**src/rtl/trap_sequencer_pkg.sv**
```systemverilog
// rtl/trap_sequencer_pkg.sv - trap codes, CSR map, mcause codes, mstatus fields and FSM encodings
package trap_sequencer_pkg;

  localparam logic [2:0] TRAP_NONE       = 3'd0;
  localparam logic [2:0] TRAP_ECALL      = 3'd1;
  localparam logic [2:0] TRAP_EBREAK     = 3'd2;
  localparam logic [2:0] TRAP_MISALIGNED = 3'd3;
  localparam logic [2:0] TRAP_FENCEI     = 3'd4;
  localparam logic [2:0] TRAP_MRET       = 3'd5;

  localparam logic [11:0] CSR_MSTATUS = 12'h300;
  localparam logic [11:0] CSR_MTVEC   = 12'h305;
  localparam logic [11:0] CSR_MEPC    = 12'h341;
  localparam logic [11:0] CSR_MCAUSE  = 12'h342;
  localparam logic [11:0] CSR_MTVAL   = 12'h343;

  localparam logic [30:0] CAUSE_MISALIGNED = 31'd0;
  localparam logic [30:0] CAUSE_EBREAK     = 31'd3;
  localparam logic [30:0] CAUSE_ECALL      = 31'd11;

  localparam int MSTATUS_MIE    = 3;
  localparam int MSTATUS_MPIE   = 7;
  localparam int MSTATUS_MPP_LO = 11;

  localparam logic [3:0] ST_IDLE     = 4'd0;
  localparam logic [3:0] ST_EPC      = 4'd1;
  localparam logic [3:0] ST_CAUSE    = 4'd2;
  localparam logic [3:0] ST_TVAL     = 4'd3;
  localparam logic [3:0] ST_MST_IN   = 4'd4;
  localparam logic [3:0] ST_TVEC     = 4'd5;
  localparam logic [3:0] ST_REDIR    = 4'd6;
  localparam logic [3:0] ST_HALT     = 4'd7;
  localparam logic [3:0] ST_FLUSH    = 4'd8;
  localparam logic [3:0] ST_FL_WAIT  = 4'd9;
  localparam logic [3:0] ST_MRET_ST  = 4'd10;
  localparam logic [3:0] ST_MRET_EPC = 4'd11;

  typedef struct packed {
    logic [31:0] pc;
    logic [31:0] tval;
    logic [31:0] cause;
    logic        is_irq;
    logic [2:0]  code;
  } trap_ctx_t;

  function automatic logic [30:0] exc_cause(input logic [2:0] code);
    logic [30:0] c;
    case (code)
      TRAP_ECALL:  c = CAUSE_ECALL;
      TRAP_EBREAK: c = CAUSE_EBREAK;
      default:     c = CAUSE_MISALIGNED;
    endcase
    return c;
  endfunction

  function automatic logic [31:0] mstatus_on_trap(input logic [31:0] s);
    logic [31:0] n;
    n = s;
    n[MSTATUS_MPIE] = s[MSTATUS_MIE];
    n[MSTATUS_MIE] = 1'b0;
    n[MSTATUS_MPP_LO +: 2] = 2'b11;
    return n;
  endfunction

  function automatic logic [31:0] mstatus_on_mret(input logic [31:0] s);
    logic [31:0] n;
    n = s;
    n[MSTATUS_MIE] = s[MSTATUS_MPIE];
    n[MSTATUS_MPIE] = 1'b1;
    n[MSTATUS_MPP_LO +: 2] = 2'b11;
    return n;
  endfunction

endpackage

```
**src/rtl/trap_irq_arbiter.sv**
```systemverilog
// rtl/trap_irq_arbiter.sv - masked fixed-priority interrupt encoder, lowest index wins
module trap_irq_arbiter #(
  parameter int NUM_IRQ = 16
) (
  input  logic [NUM_IRQ-1:0] pending,
  input  logic [NUM_IRQ-1:0] enable,
  output logic               valid,
  output logic [3:0]         idx
);

  logic [NUM_IRQ-1:0] masked;

  // Descending scan so the last hit, i.e. the lowest index, sticks.
  always_comb begin
    masked = pending & enable;
    valid  = |masked;
    idx    = '0;
    for (int i = NUM_IRQ - 1; i >= 0; i--) begin
      if (masked[i]) idx = 4'(i);
    end
  end

endmodule

```
**src/rtl/trap_sequencer.sv**
```systemverilog
// rtl/trap_sequencer.sv - machine-mode trap sequencer: CSR update sequence, redirect, debug halt, I-cache flush
module trap_sequencer
  import trap_sequencer_pkg::*;
#(
  parameter int NUM_IRQ       = 16,
  parameter int IRQ_CODE_BASE = 16,
  parameter bit HAS_MTVAL     = 1'b1,
  parameter bit VECTORED      = 1'b1,
  parameter bit EBREAK_HALTS  = 1'b1
) (
  input  logic               clk,
  input  logic               rst,
  input  logic               trap_req,
  input  logic [2:0]         trap_status,
  input  logic [31:0]        pc,
  input  logic [31:0]        trap_tval,
  output logic               trap_ack,
  input  logic [NUM_IRQ-1:0] irq_pending,
  input  logic [NUM_IRQ-1:0] irq_enable,
  input  logic               mstatus_mie,
  input  logic               dbg_resume,
  input  logic               ic_done,
  output logic               busy,
  output logic               redirect_valid,
  output logic [31:0]        redirect_target,
  output logic               ic_clean,
  output logic               debug_mode,
  output logic [11:0]        csr_addr,
  output logic               csr_we,
  output logic [31:0]        csr_wdata,
  input  logic [31:0]        csr_rdata
);

  logic [3:0]  state;
  trap_ctx_t   ctx;
  logic [31:0] target;
  logic        debug_q;
  logic        done_q;
  logic        irq_valid;
  logic [3:0]  irq_idx;
  logic        req_ok;
  logic        irq_take;
  logic [31:0] irq_cause;
  logic [31:0] tvec_target;
  logic        we_s;

  trap_irq_arbiter #(.NUM_IRQ(NUM_IRQ)) u_arb (
    .pending (irq_pending),
    .enable  (irq_enable),
    .valid   (irq_valid),
    .idx     (irq_idx)
  );

  always_comb begin
    req_ok    = trap_req && (trap_status != TRAP_NONE) && (trap_status <= TRAP_MRET);
    irq_take  = mstatus_mie && irq_valid;
    irq_cause = {1'b1, 31'(IRQ_CODE_BASE) + 31'(irq_idx)};
    // Vectored offset is 4*cause[30:0]; bits above 29 fall off the 32-bit add.
    tvec_target = {csr_rdata[31:2], 2'b00};
    if (VECTORED && csr_rdata[1:0] == 2'b01 && ctx.is_irq)
      tvec_target = tvec_target + {ctx.cause[29:0], 2'b00};
  end

  always_ff @(posedge clk) begin
    if (rst) begin
      state   <= ST_IDLE;
      ctx     <= '0;
      target  <= '0;
      debug_q <= 1'b0;
      done_q  <= 1'b0;
    end else begin
      case (state)
        ST_IDLE: begin
          if (req_ok) begin
            ctx.pc     <= pc;
            ctx.tval   <= trap_tval;
            ctx.cause  <= {1'b0, exc_cause(trap_status)};
            ctx.is_irq <= 1'b0;
            ctx.code   <= trap_status;
            case (trap_status)
              TRAP_FENCEI: state <= ST_FLUSH;
              TRAP_MRET:   state <= ST_MRET_ST;
              default:     state <= ST_EPC;
            endcase
          end else if (irq_take) begin
            ctx.pc     <= pc;
            ctx.tval   <= '0;
            ctx.cause  <= irq_cause;
            ctx.is_irq <= 1'b1;
            ctx.code   <= TRAP_NONE;
            state      <= ST_EPC;
          end
        end
        ST_EPC: state <= ST_CAUSE;
        ST_CAUSE: begin
          if (EBREAK_HALTS && !ctx.is_irq && ctx.code == TRAP_EBREAK) begin
            state   <= ST_HALT;
            debug_q <= 1'b1;
          end else begin
            state <= HAS_MTVAL ? ST_TVAL : ST_MST_IN;
          end
        end
        ST_TVAL:   state <= ST_MST_IN;
        ST_MST_IN: state <= ST_TVEC;
        ST_TVEC: begin
          target <= tvec_target;
          state  <= ST_REDIR;
        end
        ST_REDIR: state <= ST_IDLE;
        ST_HALT: begin
          if (dbg_resume) begin
            target <= ctx.pc + 32'd4;
            state  <= ST_REDIR;
          end
        end
        // A completion seen during the request cycle is remembered for FL_WAIT.
        ST_FLUSH: begin
          done_q <= ic_done;
          state  <= ST_FL_WAIT;
        end
        ST_FL_WAIT: begin
          if (ic_done || done_q) begin
            target <= ctx.pc + 32'd4;
            state  <= ST_REDIR;
          end
        end
        ST_MRET_ST: state <= ST_MRET_EPC;
        ST_MRET_EPC: begin
          target  <= csr_rdata & ~32'd3;
          debug_q <= 1'b0;
          state   <= ST_REDIR;
        end
        default: state <= ST_IDLE;
      endcase
    end
  end

  always_comb begin
    csr_addr  = '0;
    csr_wdata = '0;
    we_s      = 1'b0;
    case (state)
      ST_EPC: begin
        csr_addr  = CSR_MEPC;
        csr_wdata = ctx.pc & ~32'd3;
        we_s      = 1'b1;
      end
      ST_CAUSE: begin
        csr_addr  = CSR_MCAUSE;
        csr_wdata = ctx.cause;
        we_s      = 1'b1;
      end
      ST_TVAL: begin
        csr_addr  = CSR_MTVAL;
        csr_wdata = ctx.is_irq ? 32'd0 : ctx.tval;
        we_s      = 1'b1;
      end
      ST_MST_IN: begin
        csr_addr  = CSR_MSTATUS;
        csr_wdata = mstatus_on_trap(csr_rdata);
        we_s      = 1'b1;
      end
      ST_TVEC:  csr_addr = CSR_MTVEC;
      ST_MRET_ST: begin
        csr_addr  = CSR_MSTATUS;
        csr_wdata = mstatus_on_mret(csr_rdata);
        we_s      = 1'b1;
      end
      ST_MRET_EPC: csr_addr = CSR_MEPC;
      default: ;
    endcase
  end

  assign csr_we          = we_s && !rst;
  assign trap_ack        = (state == ST_IDLE) && req_ok && !rst;
  assign busy            = (state != ST_IDLE);
  assign redirect_valid  = (state == ST_REDIR) && !rst;
  assign redirect_target = (state == ST_REDIR) ? target : 32'd0;
  assign ic_clean        = (state == ST_FLUSH) && !rst;
  assign debug_mode      = debug_q;

endmodule

```
**config.mk**
```make
export PLATFORM = asap7
export DESIGN_NAME = trap_sequencer
export DESIGN_NICKNAME = d
export VERILOG_FILES = /design/src/rtl/trap_sequencer_pkg.sv /design/src/rtl/trap_irq_arbiter.sv /design/src/rtl/trap_sequencer.sv
export SDC_FILE = /design/constraint.sdc
export NUM_CORES = 1
export LEC_CHECK = 0
export CAP_MARGIN = 15
export CORE_ASPECT_RATIO = 1.2
export CORE_MARGIN = 1.5
export CORE_UTILIZATION = 35
export CORNER = BC
export CTS_CLUSTER_DIAMETER = 25
export CTS_CLUSTER_SIZE = 28
export DETAILED_ROUTE_END_ITERATION = 16
export DONT_BUFFER_PORTS = 1
export PLACE_DENSITY = 0.52
export SETUP_SLACK_MARGIN = 40.0
export SLEW_MARGIN = 25
export SYNTH_ARGS = -nofsm -noshare
export SYNTH_HDL_FRONTEND = slang
export SYNTH_SLANG_ARGS = --single-unit
```
**constraint.sdc**
```tcl
# times in ps, capacitances in fF
create_clock -name clk -period 410 [get_ports clk]
set_input_delay 41 -clock clk [delete_from_list [all_inputs] [get_ports clk]]
set_output_delay 41 -clock clk [all_outputs]
set_load 1 [all_outputs]
```
==> results of run 1 <==
power groups by stage:
stage / Combinational [mW] / Sequential, mW / Clock [mW]
after floorplan: 0.782 / 0.736 / 0
after global placement: 0.811 / 0.788 / 0
after detailed placement: 0.812 / 0.787 / 0
after CTS: 0.849 / 0.769 / 0.307
after global routing: 0.894 / 0.780 / 0.319
final: 0.853 / 0.771 / 0.304
flip-flops by register name (all words and copies together) (netlist names):
signal and cells:
done_q 1, debug_mode 1, ctx 72, state 4, target 32
per-layer routing:
layer | track usage | share of wire | up-vias
M7 | 0 | 0 | -
M6 | 0 | 0 | 0
M5 | 0.0306 | 0.049 | 2
M4 | 0.0432 | 0.12 | 125
M3 | 0.156 | 0.42 | 630
M2 | 0.217 | 0.41 | 5156
M1 | - | - | 3418
worst paths after layout:
check | from | endpoint | slack [ps] | cells past startpoint
min reg2reg | target[10] | target[10] | 44 | 1
min | csr_rdata[14] | target[14] | 4 | 3
max | state[2] | csr_wdata[25] | 54 | 5
max reg2reg | ctx[73] | target[30] | 79 | 7
per-stage QoR:
| stage | setup WS [ps] | cell area, um^2 | util | instances |
|---|---|---|---|---|
| finish | 54.3 | 120 | 0.390 | 1111 |
| global route | 42.9 | 120 | 0.390 | 1111 |
| CTS | 41.7 | 120 | 0.388 | 1103 |
| detailed placement | 81.7 | 109 | 0.353 | 983 |
| global placement | 82.9 | 109 | 0.353 | 983 |
| floorplan | 109 | 109 | - | 908 |
final cells by class:
class,count,area (um^2)
Clock buffer,11,1.79
Clock inverter,5,1.52
Fill cell,1629,188
Inverter,89,3.91
Multi-Input combinational cell,622,67.2
Sequential cell,110,32.1
Tap cell,142,4.14
Tie cell,6,0.262
Timing Repair Buffer,126,9.51
kinds of logic (layout without fill, tap and decap cells):
kind of cell | count (synthesis) | count (layout) | synth area share
flops | 110 | 110 | 0.294
compound gates | 315 | 315 | 0.342
other cells | 1 | 6 | 0.000401
xor+xnor | 22 | 22 | 0.0325
buf+inv | 170 | 231 | 0.0907
fa+ha+maj | 5 | 5 | 0.00668
simple gates | 280 | 280 | 0.234
tightest hold or removal path, stage by stage:
cell and delay [ps]:
OAI21x1 4, AOI21x1 6, OA211x2 21
placed cells by master (no fill, tap or decap), types with 11 or more instances in the layout:
cell | netlist | final
NOR2x1 | 41 | 41
AND5x1 | 11 | 11
AND3x1 | 35 | 35
DFFHQNx1 | 110 | 110
AND4x1 | 18 | 18
OAI21x1 | 14 | 14
OR4x1 | 16 | 16
OA21x2 | 29 | 29
BUFx3 | 2 | 12
AOI21x1 | 13 | 13
NAND2x1 | 89 | 89
AO32x1 | 41 | 41
INVx1 | 89 | 88
OA211x2 | 72 | 72
AND2x2 | 23 | 23
BUFx2 | 78 | 112
OR3x1 | 32 | 32
XOR2x2 | 14 | 14
OAI22x1 | 30 | 30
AO221x1 | 14 | 14
AO21x1 | 70 | 70
repair_timing:
action,in CTS,in global routing
hold endpoints to repair,77,8
setup endpoints to repair,0,18
gates resized for setup,0,1
hold buffers,104,8
==> results by group, run 1 <==
Routing
  • Remaining DRCs: 0
  • M4 routed WL: 388 um
  • Antenna-violating nets left: 0
  • Final WL: 3370 um
  • DRT Pass-1 Iters: 4
  • M3 wire len: 1420 um
  • First DRT Iteration DRCs: 249
  • WL/cell: 3.03 um
  • Via count: 9331
  • WL M2: 1390 um
  • DR vias/cell: 8.40

CTS
  • CTS tree: built
  • Max clock buf depth: 2
  • Root buffer cell: BUFx4
  • Number of post-CTS setup repair buffers: 0
  • Total CTS buffers: 9
  • Clock-pin slew on the worst setup and hold paths: 27 ps
  • Clock Latency Late Sink: 55 ps
  • H-tree depth: 3
  • CTS Sinks: 110

Timing
  • Slew @ Worst Pin: 167 ps
  • Worst hold slack: 4.06 ps
  • Worst slew margin: 0.479
  • Fin. Hold Viols: 0
  • Min cycle time layout: 356 ps
  • Slew Viols, Final: 0
  • FMAX: 2810 MHz
  • Crit share post-route: 0.868
  • Setup_tns: 0 ps
  • Setup violators final: 0
  • Clk_skew: 5.17 ps
  • RSZ-0062 raised after global routing: false

Worst setup path
  • Slowest stage delay, CP: 69 ps
  • CP top delay family: buffers and inverters
  • Slowest library cell on the worst path: DFFHQNx1
  • CP arrival: 315 ps
  • Kind of critical path: flop to primary output
  • Critical path, cell by cell: INVx1, OR5x2, BUFx3, OAI22x1, AO21x1
  • Req. time, crit path: 369 ps
  • Setup crit end kind: primary output
  • WP buf/inv: 2
  • Crit-path max FO: 18
  • Crit start category: flop

Power and ir drop
  • Reg power frac: 0.400
  • Cell Int Power: 1.16 mW
  • Psw: 0.769 mW
  • PwrDens: 16000 nW/um^2
  • Logic pwr share: 0.442
  • Maximum VDD drop: 0.00334 V
  • Sw frac: 0.399
  • Clock power share: 0.158
  • Total power draw: 1.93 mW
  • LEAKAGE: 71.3 nW

Yosys
  • Yosys reg bits: 110
  • Synth top area share: 0.294
  • Top cells by area, synth: DFFHQNx1 29%, OA211x2 7.7%, NAND2x1 7.1%, AO21x1 5.6%, BUFx2 5.2%
  • Post-Syn Instances: 903
  • Synth async-reset ratio: 0
  • Commonest cells post-synth: 110 x DFFHQNx1, 89 x INVx1, 89 x NAND2x1, 78 x BUFx2, 72 x OA211x2
  • Syn Std Cell Area: 109 um^2
  • Yosys top cell by area: DFFHQNx1
  • Syn Area/Cell: 0.121 um^2
  • Seq/Total Area, Yosys: 0.294
  • Most frequent cell after synthesis: DFFHQNx1
  • Main synth FF type: DFFHQNx1
  • Syn. warnings: 1
  • Synth cell types: 41

Global route
  • Vias in the first global route: 8036
  • GRT Util Overall: 0.0903
  • Grt total ovfl: 0
  • Pin count of the biggest net entering global routing: 70
  • First-pass GRT wire length: 4850 um

Outcome
  • Status: complete, no violations

Floorplan
  • Core Area: 308 um^2
  • Area of the die: 427 um^2
  • Std cell rows: 71
  • Die Wd: 19.1 um
  • Ports: 219
  • Initial core utilization: 0.354
  • Die span in y: 22.3 um

Job
  • Maxcap violations: 0

Final layout
  • Area delta synth->final: 10.3%
  • Fin nets: 1102
  • Share of cells above drive strength 1: 0.323
  • N_diodes: 0

Placement
  • Port bufs: 0
  • RD Place Congestion: 0.566
  • Placed wire-length estimate after detailed placement: 2550 um

Worst hold path
  • Worst min path class: input pin to flop
(Power assumes the default switching activity.)
==> inputs of run 2 (changes only) <==
--- a/config.mk
+++ b/config.mk
@@ -5,6 +5,7 @@
 export SDC_FILE = /design/constraint.sdc
 export NUM_CORES = 1
 export LEC_CHECK = 0
+export ABC_AREA = 1
 export CAP_MARGIN = 15
 export CORE_ASPECT_RATIO = 1.2
 export CORE_MARGIN = 1.5
==> run 2 against run 1 <==
Core utilization about the same; first-iteration DRC count decreased by 38%; sequential share of layout area decreased by 0.96 points; critical path type unchanged; largest power group unchanged.
==> results by group, run 2 <==
Final layout
  • Largest registers: ctx x72, target x32, state x4
  • Fin nets: 1203
  • Most common cell after layout, fill and taps aside: INVx1
  • Final Cell Area: 125 um^2
  • Area delta synth->final: 9.27%
  • N_diodes: 0
  • Reg with most FFs: ctx
  • Commonest non-fill, non-tap cells in the layout: 129 x INVx1, 127 x BUFx2, 110 x DFFHQNx1
  • Max reg flops: 72
  • Share of cells above drive strength 1: 0.309

CTS
  • Total CTS buffers: 9
  • Max clock buf depth: 2
  • Root buffer cell: BUFx4
  • Clock Latency Late Sink: 53 ps
  • Clock-pin slew on the worst setup and hold paths: 27 ps
  • CTS tree: built
  • H-tree depth: 3
  • Number of post-CTS setup repair buffers: 0
  • CTS resizes: 0
  • CTS Sinks: 110

Routing
  • WL/cell: 2.98 um
  • Via count: 9437
  • DRT Pass-1 Iters: 4
  • M3 wire len: 1740 um
  • Antenna-violating nets left: 0
  • First DRT Iteration DRCs: 155
  • Final WL: 3610 um
  • WL M2: 1240 um
  • M4 routed WL: 427 um
  • Remaining DRCs: 0
  • DR vias/cell: 7.77

Yosys
  • Post-synthesis adder-cell area fraction: 0.00293
  • Yosys top cell by area: DFFHQNx1
  • Syn Std Cell Area: 114 um^2
  • Synth top area share: 0.281
  • Top cells by area, synth: DFFHQNx1 28%, AO21x1 7.5%, NOR2x1 7.1%, OA21x2 6.8%, AOI21x1 5.9%
  • Main synth FF type: DFFHQNx1
  • Seq/Total Area, Yosys: 0.281
  • Synth cell types: 46
  • Syn Area/Cell: 0.116 um^2
  • Simple-gate share of the synthesized area: 0.242
  • Syn. warnings: 1
  • Yosys reg bits: 110
  • Synth async-reset ratio: 0
  • Main combinational cell family by area after synthesis: compound AO/OA/AOI/OAI gates
  • Compound-gate portion of the synthesized area: 0.350
  • Commonest cells post-synth: 130 x INVx1, 110 x DFFHQNx1, 98 x AO21x1, 93 x NOR2x1, 76 x OA21x2
  • Area share of xor/xnor cells in the synthesized design: 0.0199
  • Post-Syn Instances: 985
  • Most frequent cell after synthesis: INVx1

Power and ir drop
  • LEAKAGE: 73.6 nW
  • Cell Int Power: 1.05 mW
  • Sw frac: 0.394
  • Maximum VDD drop: 0.00440 V
  • Psw: 0.681 mW
  • Clock power share: 0.143
  • Logic pwr share: 0.467
  • PwrDens: 13800 nW/um^2
  • Reg power frac: 0.390

Placement
  • RD Place Congestion: 0.559
  • Placed wire-length estimate after detailed placement: 2750 um
  • Port bufs: 0
  • Area of placed instances: 114 um^2

Floorplan
  • Std cell rows: 72
  • Ports: 219
  • Die Wd: 19.5 um
  • Area of the die: 444 um^2
  • Die span in y: 22.8 um
  • Initial core utilization: 0.357
  • Core Area: 320 um^2

Worst setup path
  • Register-to-register setup slack: 74 ps
  • Worst R2R End: target[4]
  • Crit start category: flop
  • Kind of critical path: flop to primary output
  • R2R cell count: 10
  • Crit-path max FO: 22
  • Setup crit end kind: primary output
  • Critical Path End: csr_wdata[11]
  • Req. time, crit path: 369 ps
  • RR Startpoint: state[0]
  • Launch point of the worst path: state[0]
  • CP arrival: 295 ps

Outcome
  • Status: complete, no violations

Global route
  • First-pass GRT wire length: 5140 um
  • GRT Util Overall: 0.0944
  • Vias in the first global route: 8632
  • Grt total ovfl: 0
  • Pin count of the biggest net entering global routing: 78

Timing
  • Fin. Hold Viols: 0
  • Setup_tns: 0 ps
  • Slew @ Worst Pin: 189 ps
  • RSZ-0062 raised after global routing: false
  • Worst slew margin: 0.410
  • Clk_skew: 4.33 ps
  • FMAX: 2970 MHz
  • Setup violators final: 0
  • Crit share post-route: 0.821
  • Min cycle time layout: 336 ps
  • Slew Viols, Final: 0

Job
  • Maxcap violations: 0

Worst hold path
  • Worst min path class: input pin to flop
-- run 2: cell families after synthesis --
family,after synthesis
AO/OA/AOI/OAI,363
AND/OR/NAND/NOR,286
buffers and inverters,209
flip-flops,110
XOR/XNOR,14
adder cells (fa/ha/maj),2
other,1
-- run 2: how the worst min path moves through the flow --
stage	from	end	slack (ps)	cells past startpoint
2_1_floorplan	ctx[0]	ctx[0]	38	1
3_3_place_gp	ctx[0]	ctx[0]	40	1
3_5_place_dp	ctx[0]	ctx[0]	40	1
4_1_cts	csr_rdata[26]	target[26]	0.5	4
5_1_grt	csr_rdata[29]	target[29]	0.3	3
6_report	csr_rdata[17]	target[17]	3	3
-- run 2: final cells by class --
cell class	count	area (um^2)
Clock buffer	13	1.57
Sequential cell	110	32.1
Inverter	138	6.17
Multi-Input combinational cell	665	70.3
Tie cell	6	0.262
Timing Repair Buffer	135	10.0
Fill cell	1747	195
Clock inverter	3	0.292
Tap cell	144	4.20
-- run 2: power by group through the flow --
stage	registers, mW	logic, mW	clock network, mW
floorplan	0.676	0.707	0
global placement	0.693	0.754	0
detailed placement	0.693	0.755	0
CTS	0.674	0.802	0.251
global route	0.680	0.840	0.260
finish	0.674	0.806	0.247
-- run 2: metrics by stage --
stage / power (mW) / worst slack [ps] / utilization / cells / hold slack, ps
floorplan: 1.38 / 171 / - / 990 / 37.8
global placement: 1.45 / 82.8 / 0.356 / 1072 / 40.3
detailed placement: 1.45 / 75.4 / 0.356 / 1072 / 40.3
CTS: 1.73 / 76.6 / 0.389 / 1208 / 0.460
global route: 1.78 / 62.4 / 0.390 / 1214 / 0.340
finish: 1.73 / 73.6 / 0.390 / 1214 / 3.02
-- run 2: what timing repair did --
item                                    4_1_cts  5_1_grt
hold buffers                                120        6
hold endpoints to repair                    101        6
endpoints found under the setup margin        0        0
-- run 2: worst max-delay path, cell delays in order, from the launching register on --
cell	delay (ps)
DFFHQNx1	59
NAND2x1	34
NOR2x1	25
NOR2x1	10
INVx1	44
BUFx3	37
AO221x1	28
-- run 2: metal layers --
metal,vias up,global-route usage,share of wire
M7,-,0,0
M6,0,0,0
M5,2,0.0333,0.056
M4,138,0.0453,0.12
M3,650,0.195,0.48
M2,5096,0.186,0.34
M1,3551,-,-
==> inputs of run 3 (changes only) <==
==> constraint.sdc (replaced) <==
# times in ps, capacitances in fF
create_clock -name clk -period 341 [get_ports clk]
set_input_delay 34.1 -clock clk [delete_from_list [all_inputs] [get_ports clk]]
set_output_delay 34.1 -clock clk [all_outputs]
set_load 1 [all_outputs]
==> run 3 against run 2 <==
Final area rose by 2.5%; worst setup slack got worse by 24 ps; clock-buffer cell count rose by 1; register-to-register slack got worse by 25 ps; sequential power rose by 20%; via count rose by 2.6%; critical endpoint is now ctx[68].
==> results by group, run 3 (synthesized netlist as in run 2, its figures left out) <==
Power and ir drop
  • Maximum VDD drop: 0.00474 V
  • PwrDens: 16700 nW/um^2
  • Sw frac: 0.389
  • Total power draw: 2.14 mW
  • Logic pwr share: 0.471
  • Reg power frac: 0.379
  • Psw: 0.832 mW
  • Clock power share: 0.150
  • Cell Int Power: 1.31 mW
  • LEAKAGE: 76.9 nW

Global route
  • Pin count of the biggest net entering global routing: 78
  • First-pass GRT wire length: 5230 um
  • GRT Util Overall: 0.0961
  • Vias in the first global route: 8667
  • Grt total ovfl: 0

Placement
  • Placed wire-length estimate after detailed placement: 2790 um
  • Pre-CTS setup slack: 33.4 ps
  • Cell count after placement: 1077
  • Port bufs: 0
  • RD Place Congestion: 0.566

Floorplan
  • Die Wd: 19.5 um
  • Std cell rows: 72
  • Die span in y: 22.8 um
  • Core Area: 320 um^2
  • Area of the die: 444 um^2
  • Ports: 219
  • Initial core utilization: 0.357

Final layout
  • Non-filler cells, final: 1244
  • N_diodes: 0
  • Largest registers: ctx x72, target x32, state x4
  • Number of fillers in the final layout: 1698
  • Area of the multi-input gates: 70.4 um^2
  • Share of cells above drive strength 1: 0.335
  • Max reg flops: 72
  • Sequential cell area: 32.1 um^2
  • Fin nets: 1233
  • Most common cell after layout, fill and taps aside: BUFx2
  • Commonest non-fill, non-tap cells in the layout: 147 x BUFx2, 128 x INVx1, 106 x DFFHQNx1
  • Reg with most FFs: ctx
  • Area delta synth->final: 12.0%

CTS
  • H-tree depth: 3
  • CTS Sinks: 110
  • Clock Latency Late Sink: 54 ps
  • Clock-pin slew on the worst setup and hold paths: 26 ps
  • Root buffer cell: BUFx4
  • Max clock buf depth: 2
  • CTS tree: built
  • Total CTS buffers: 9

Routing
  • WL/cell: 2.95 um
  • Final WL: 3660 um
  • Remaining DRCs: 0
  • First DRT Iteration DRCs: 198
  • Via count: 9678
  • Antenna-violating nets left: 0
  • DRT Pass-1 Iters: 4
  • DR vias/cell: 7.78

Timing
  • Fin. Hold Viols: 0
  • Min cycle time layout: 291 ps
  • Clk_skew: 4.46 ps
  • Worst slew margin: 0.459
  • RSZ-0062 raised after global routing: false
  • Setup_tns: 0 ps
  • Slew Viols, Final: 0
  • FMAX: 3440 MHz
  • Setup WS post-layout: 49.9 ps
  • Slew @ Worst Pin: 173 ps
  • Crit share post-route: 0.854
  • Setup violators final: 0

Worst setup path
  • Setup crit end kind: flop
  • Req. time, crit path: 386 ps
  • Kind of critical path: flop to flop
  • Crit-path max FO: 77
  • CP arrival: 336 ps
  • Crit start category: flop

Worst hold path
  • Worst min path class: input pin to flop

Outcome
  • Status: complete, no violations

Job
  • Maxcap violations: 0
## run 3: final cells by class
type / count / area share
clock buffers: 14 / 0.0148
clock inverters: 2 / 0.00171
inverters: 138 / 0.0484
multi-input cells: 665 / 0.550
flip-flops and latches: 110 / 0.251
well taps: 144 / 0.0328
tie cells: 6 / 0.00205
repair buffers: 165 / 0.0989
## run 3: stage by stage
step                hold WS (ps)  cell area, um^2   util
finish                      2.34              128  0.400
global route              0.0890              128  0.400
CTS                        0.221              127  0.396
detailed placement          36.7              114  0.357
global placement            36.5              114  0.357
floorplan                   36.4              115      -
## run 3: power groups by stage
stage          clock network [mW]  registers (mW)  logic, mW
6_report                    0.322           0.810       1.01
5_1_grt                     0.337           0.817       1.05
4_1_cts                     0.323           0.809      0.989
3_5_place_dp                    0           0.832      0.921
3_3_place_gp                    0           0.831      0.922
2_1_floorplan                   0           0.813      0.850
## run 3: metal layers
metal,share of wire,wire length [um],GRT usage,up-vias
M1,-,-,-,3611
M2,0.36,1310,0.199,5220
M3,0.47,1710,0.191,670
M4,0.11,400,0.0383,175
M5,0.067,245,0.0417,2
M6,0,0,0,0
M7,0,0,0,-
## run 3: worst paths after layout
check | depth (start not counted) | slack (ps) | from | to
worst max-delay path | 10 | 50 | state[3] | ctx[68]
worst min-delay path | 4 | 2 | irq_pending[2] | ctx[4]
worst max register to register | 10 | 50 | state[3] | ctx[68]
worst min register to register | 1 | 42 | ctx[0] | ctx[0]
## run 3: worst max-delay path: stages (launching register included)
cell and delay, ps:
DFFHQNx2 49, BUFx6f 16, AND2x2 29, INVx1 16, NOR2x1 22, INVx1 19, AO21x2 24, BUFx6f 24
NAND2x1 19, OA211x2 22, BUFx2 13
## run 3: repair_timing
action,CTS,global route
pin swaps,0,1
hold buffers,139,7
endpoints found under the setup margin,33,49
setup buffers,0,5
endpoints found under the hold margin,101,7
gates resized for setup,4,5
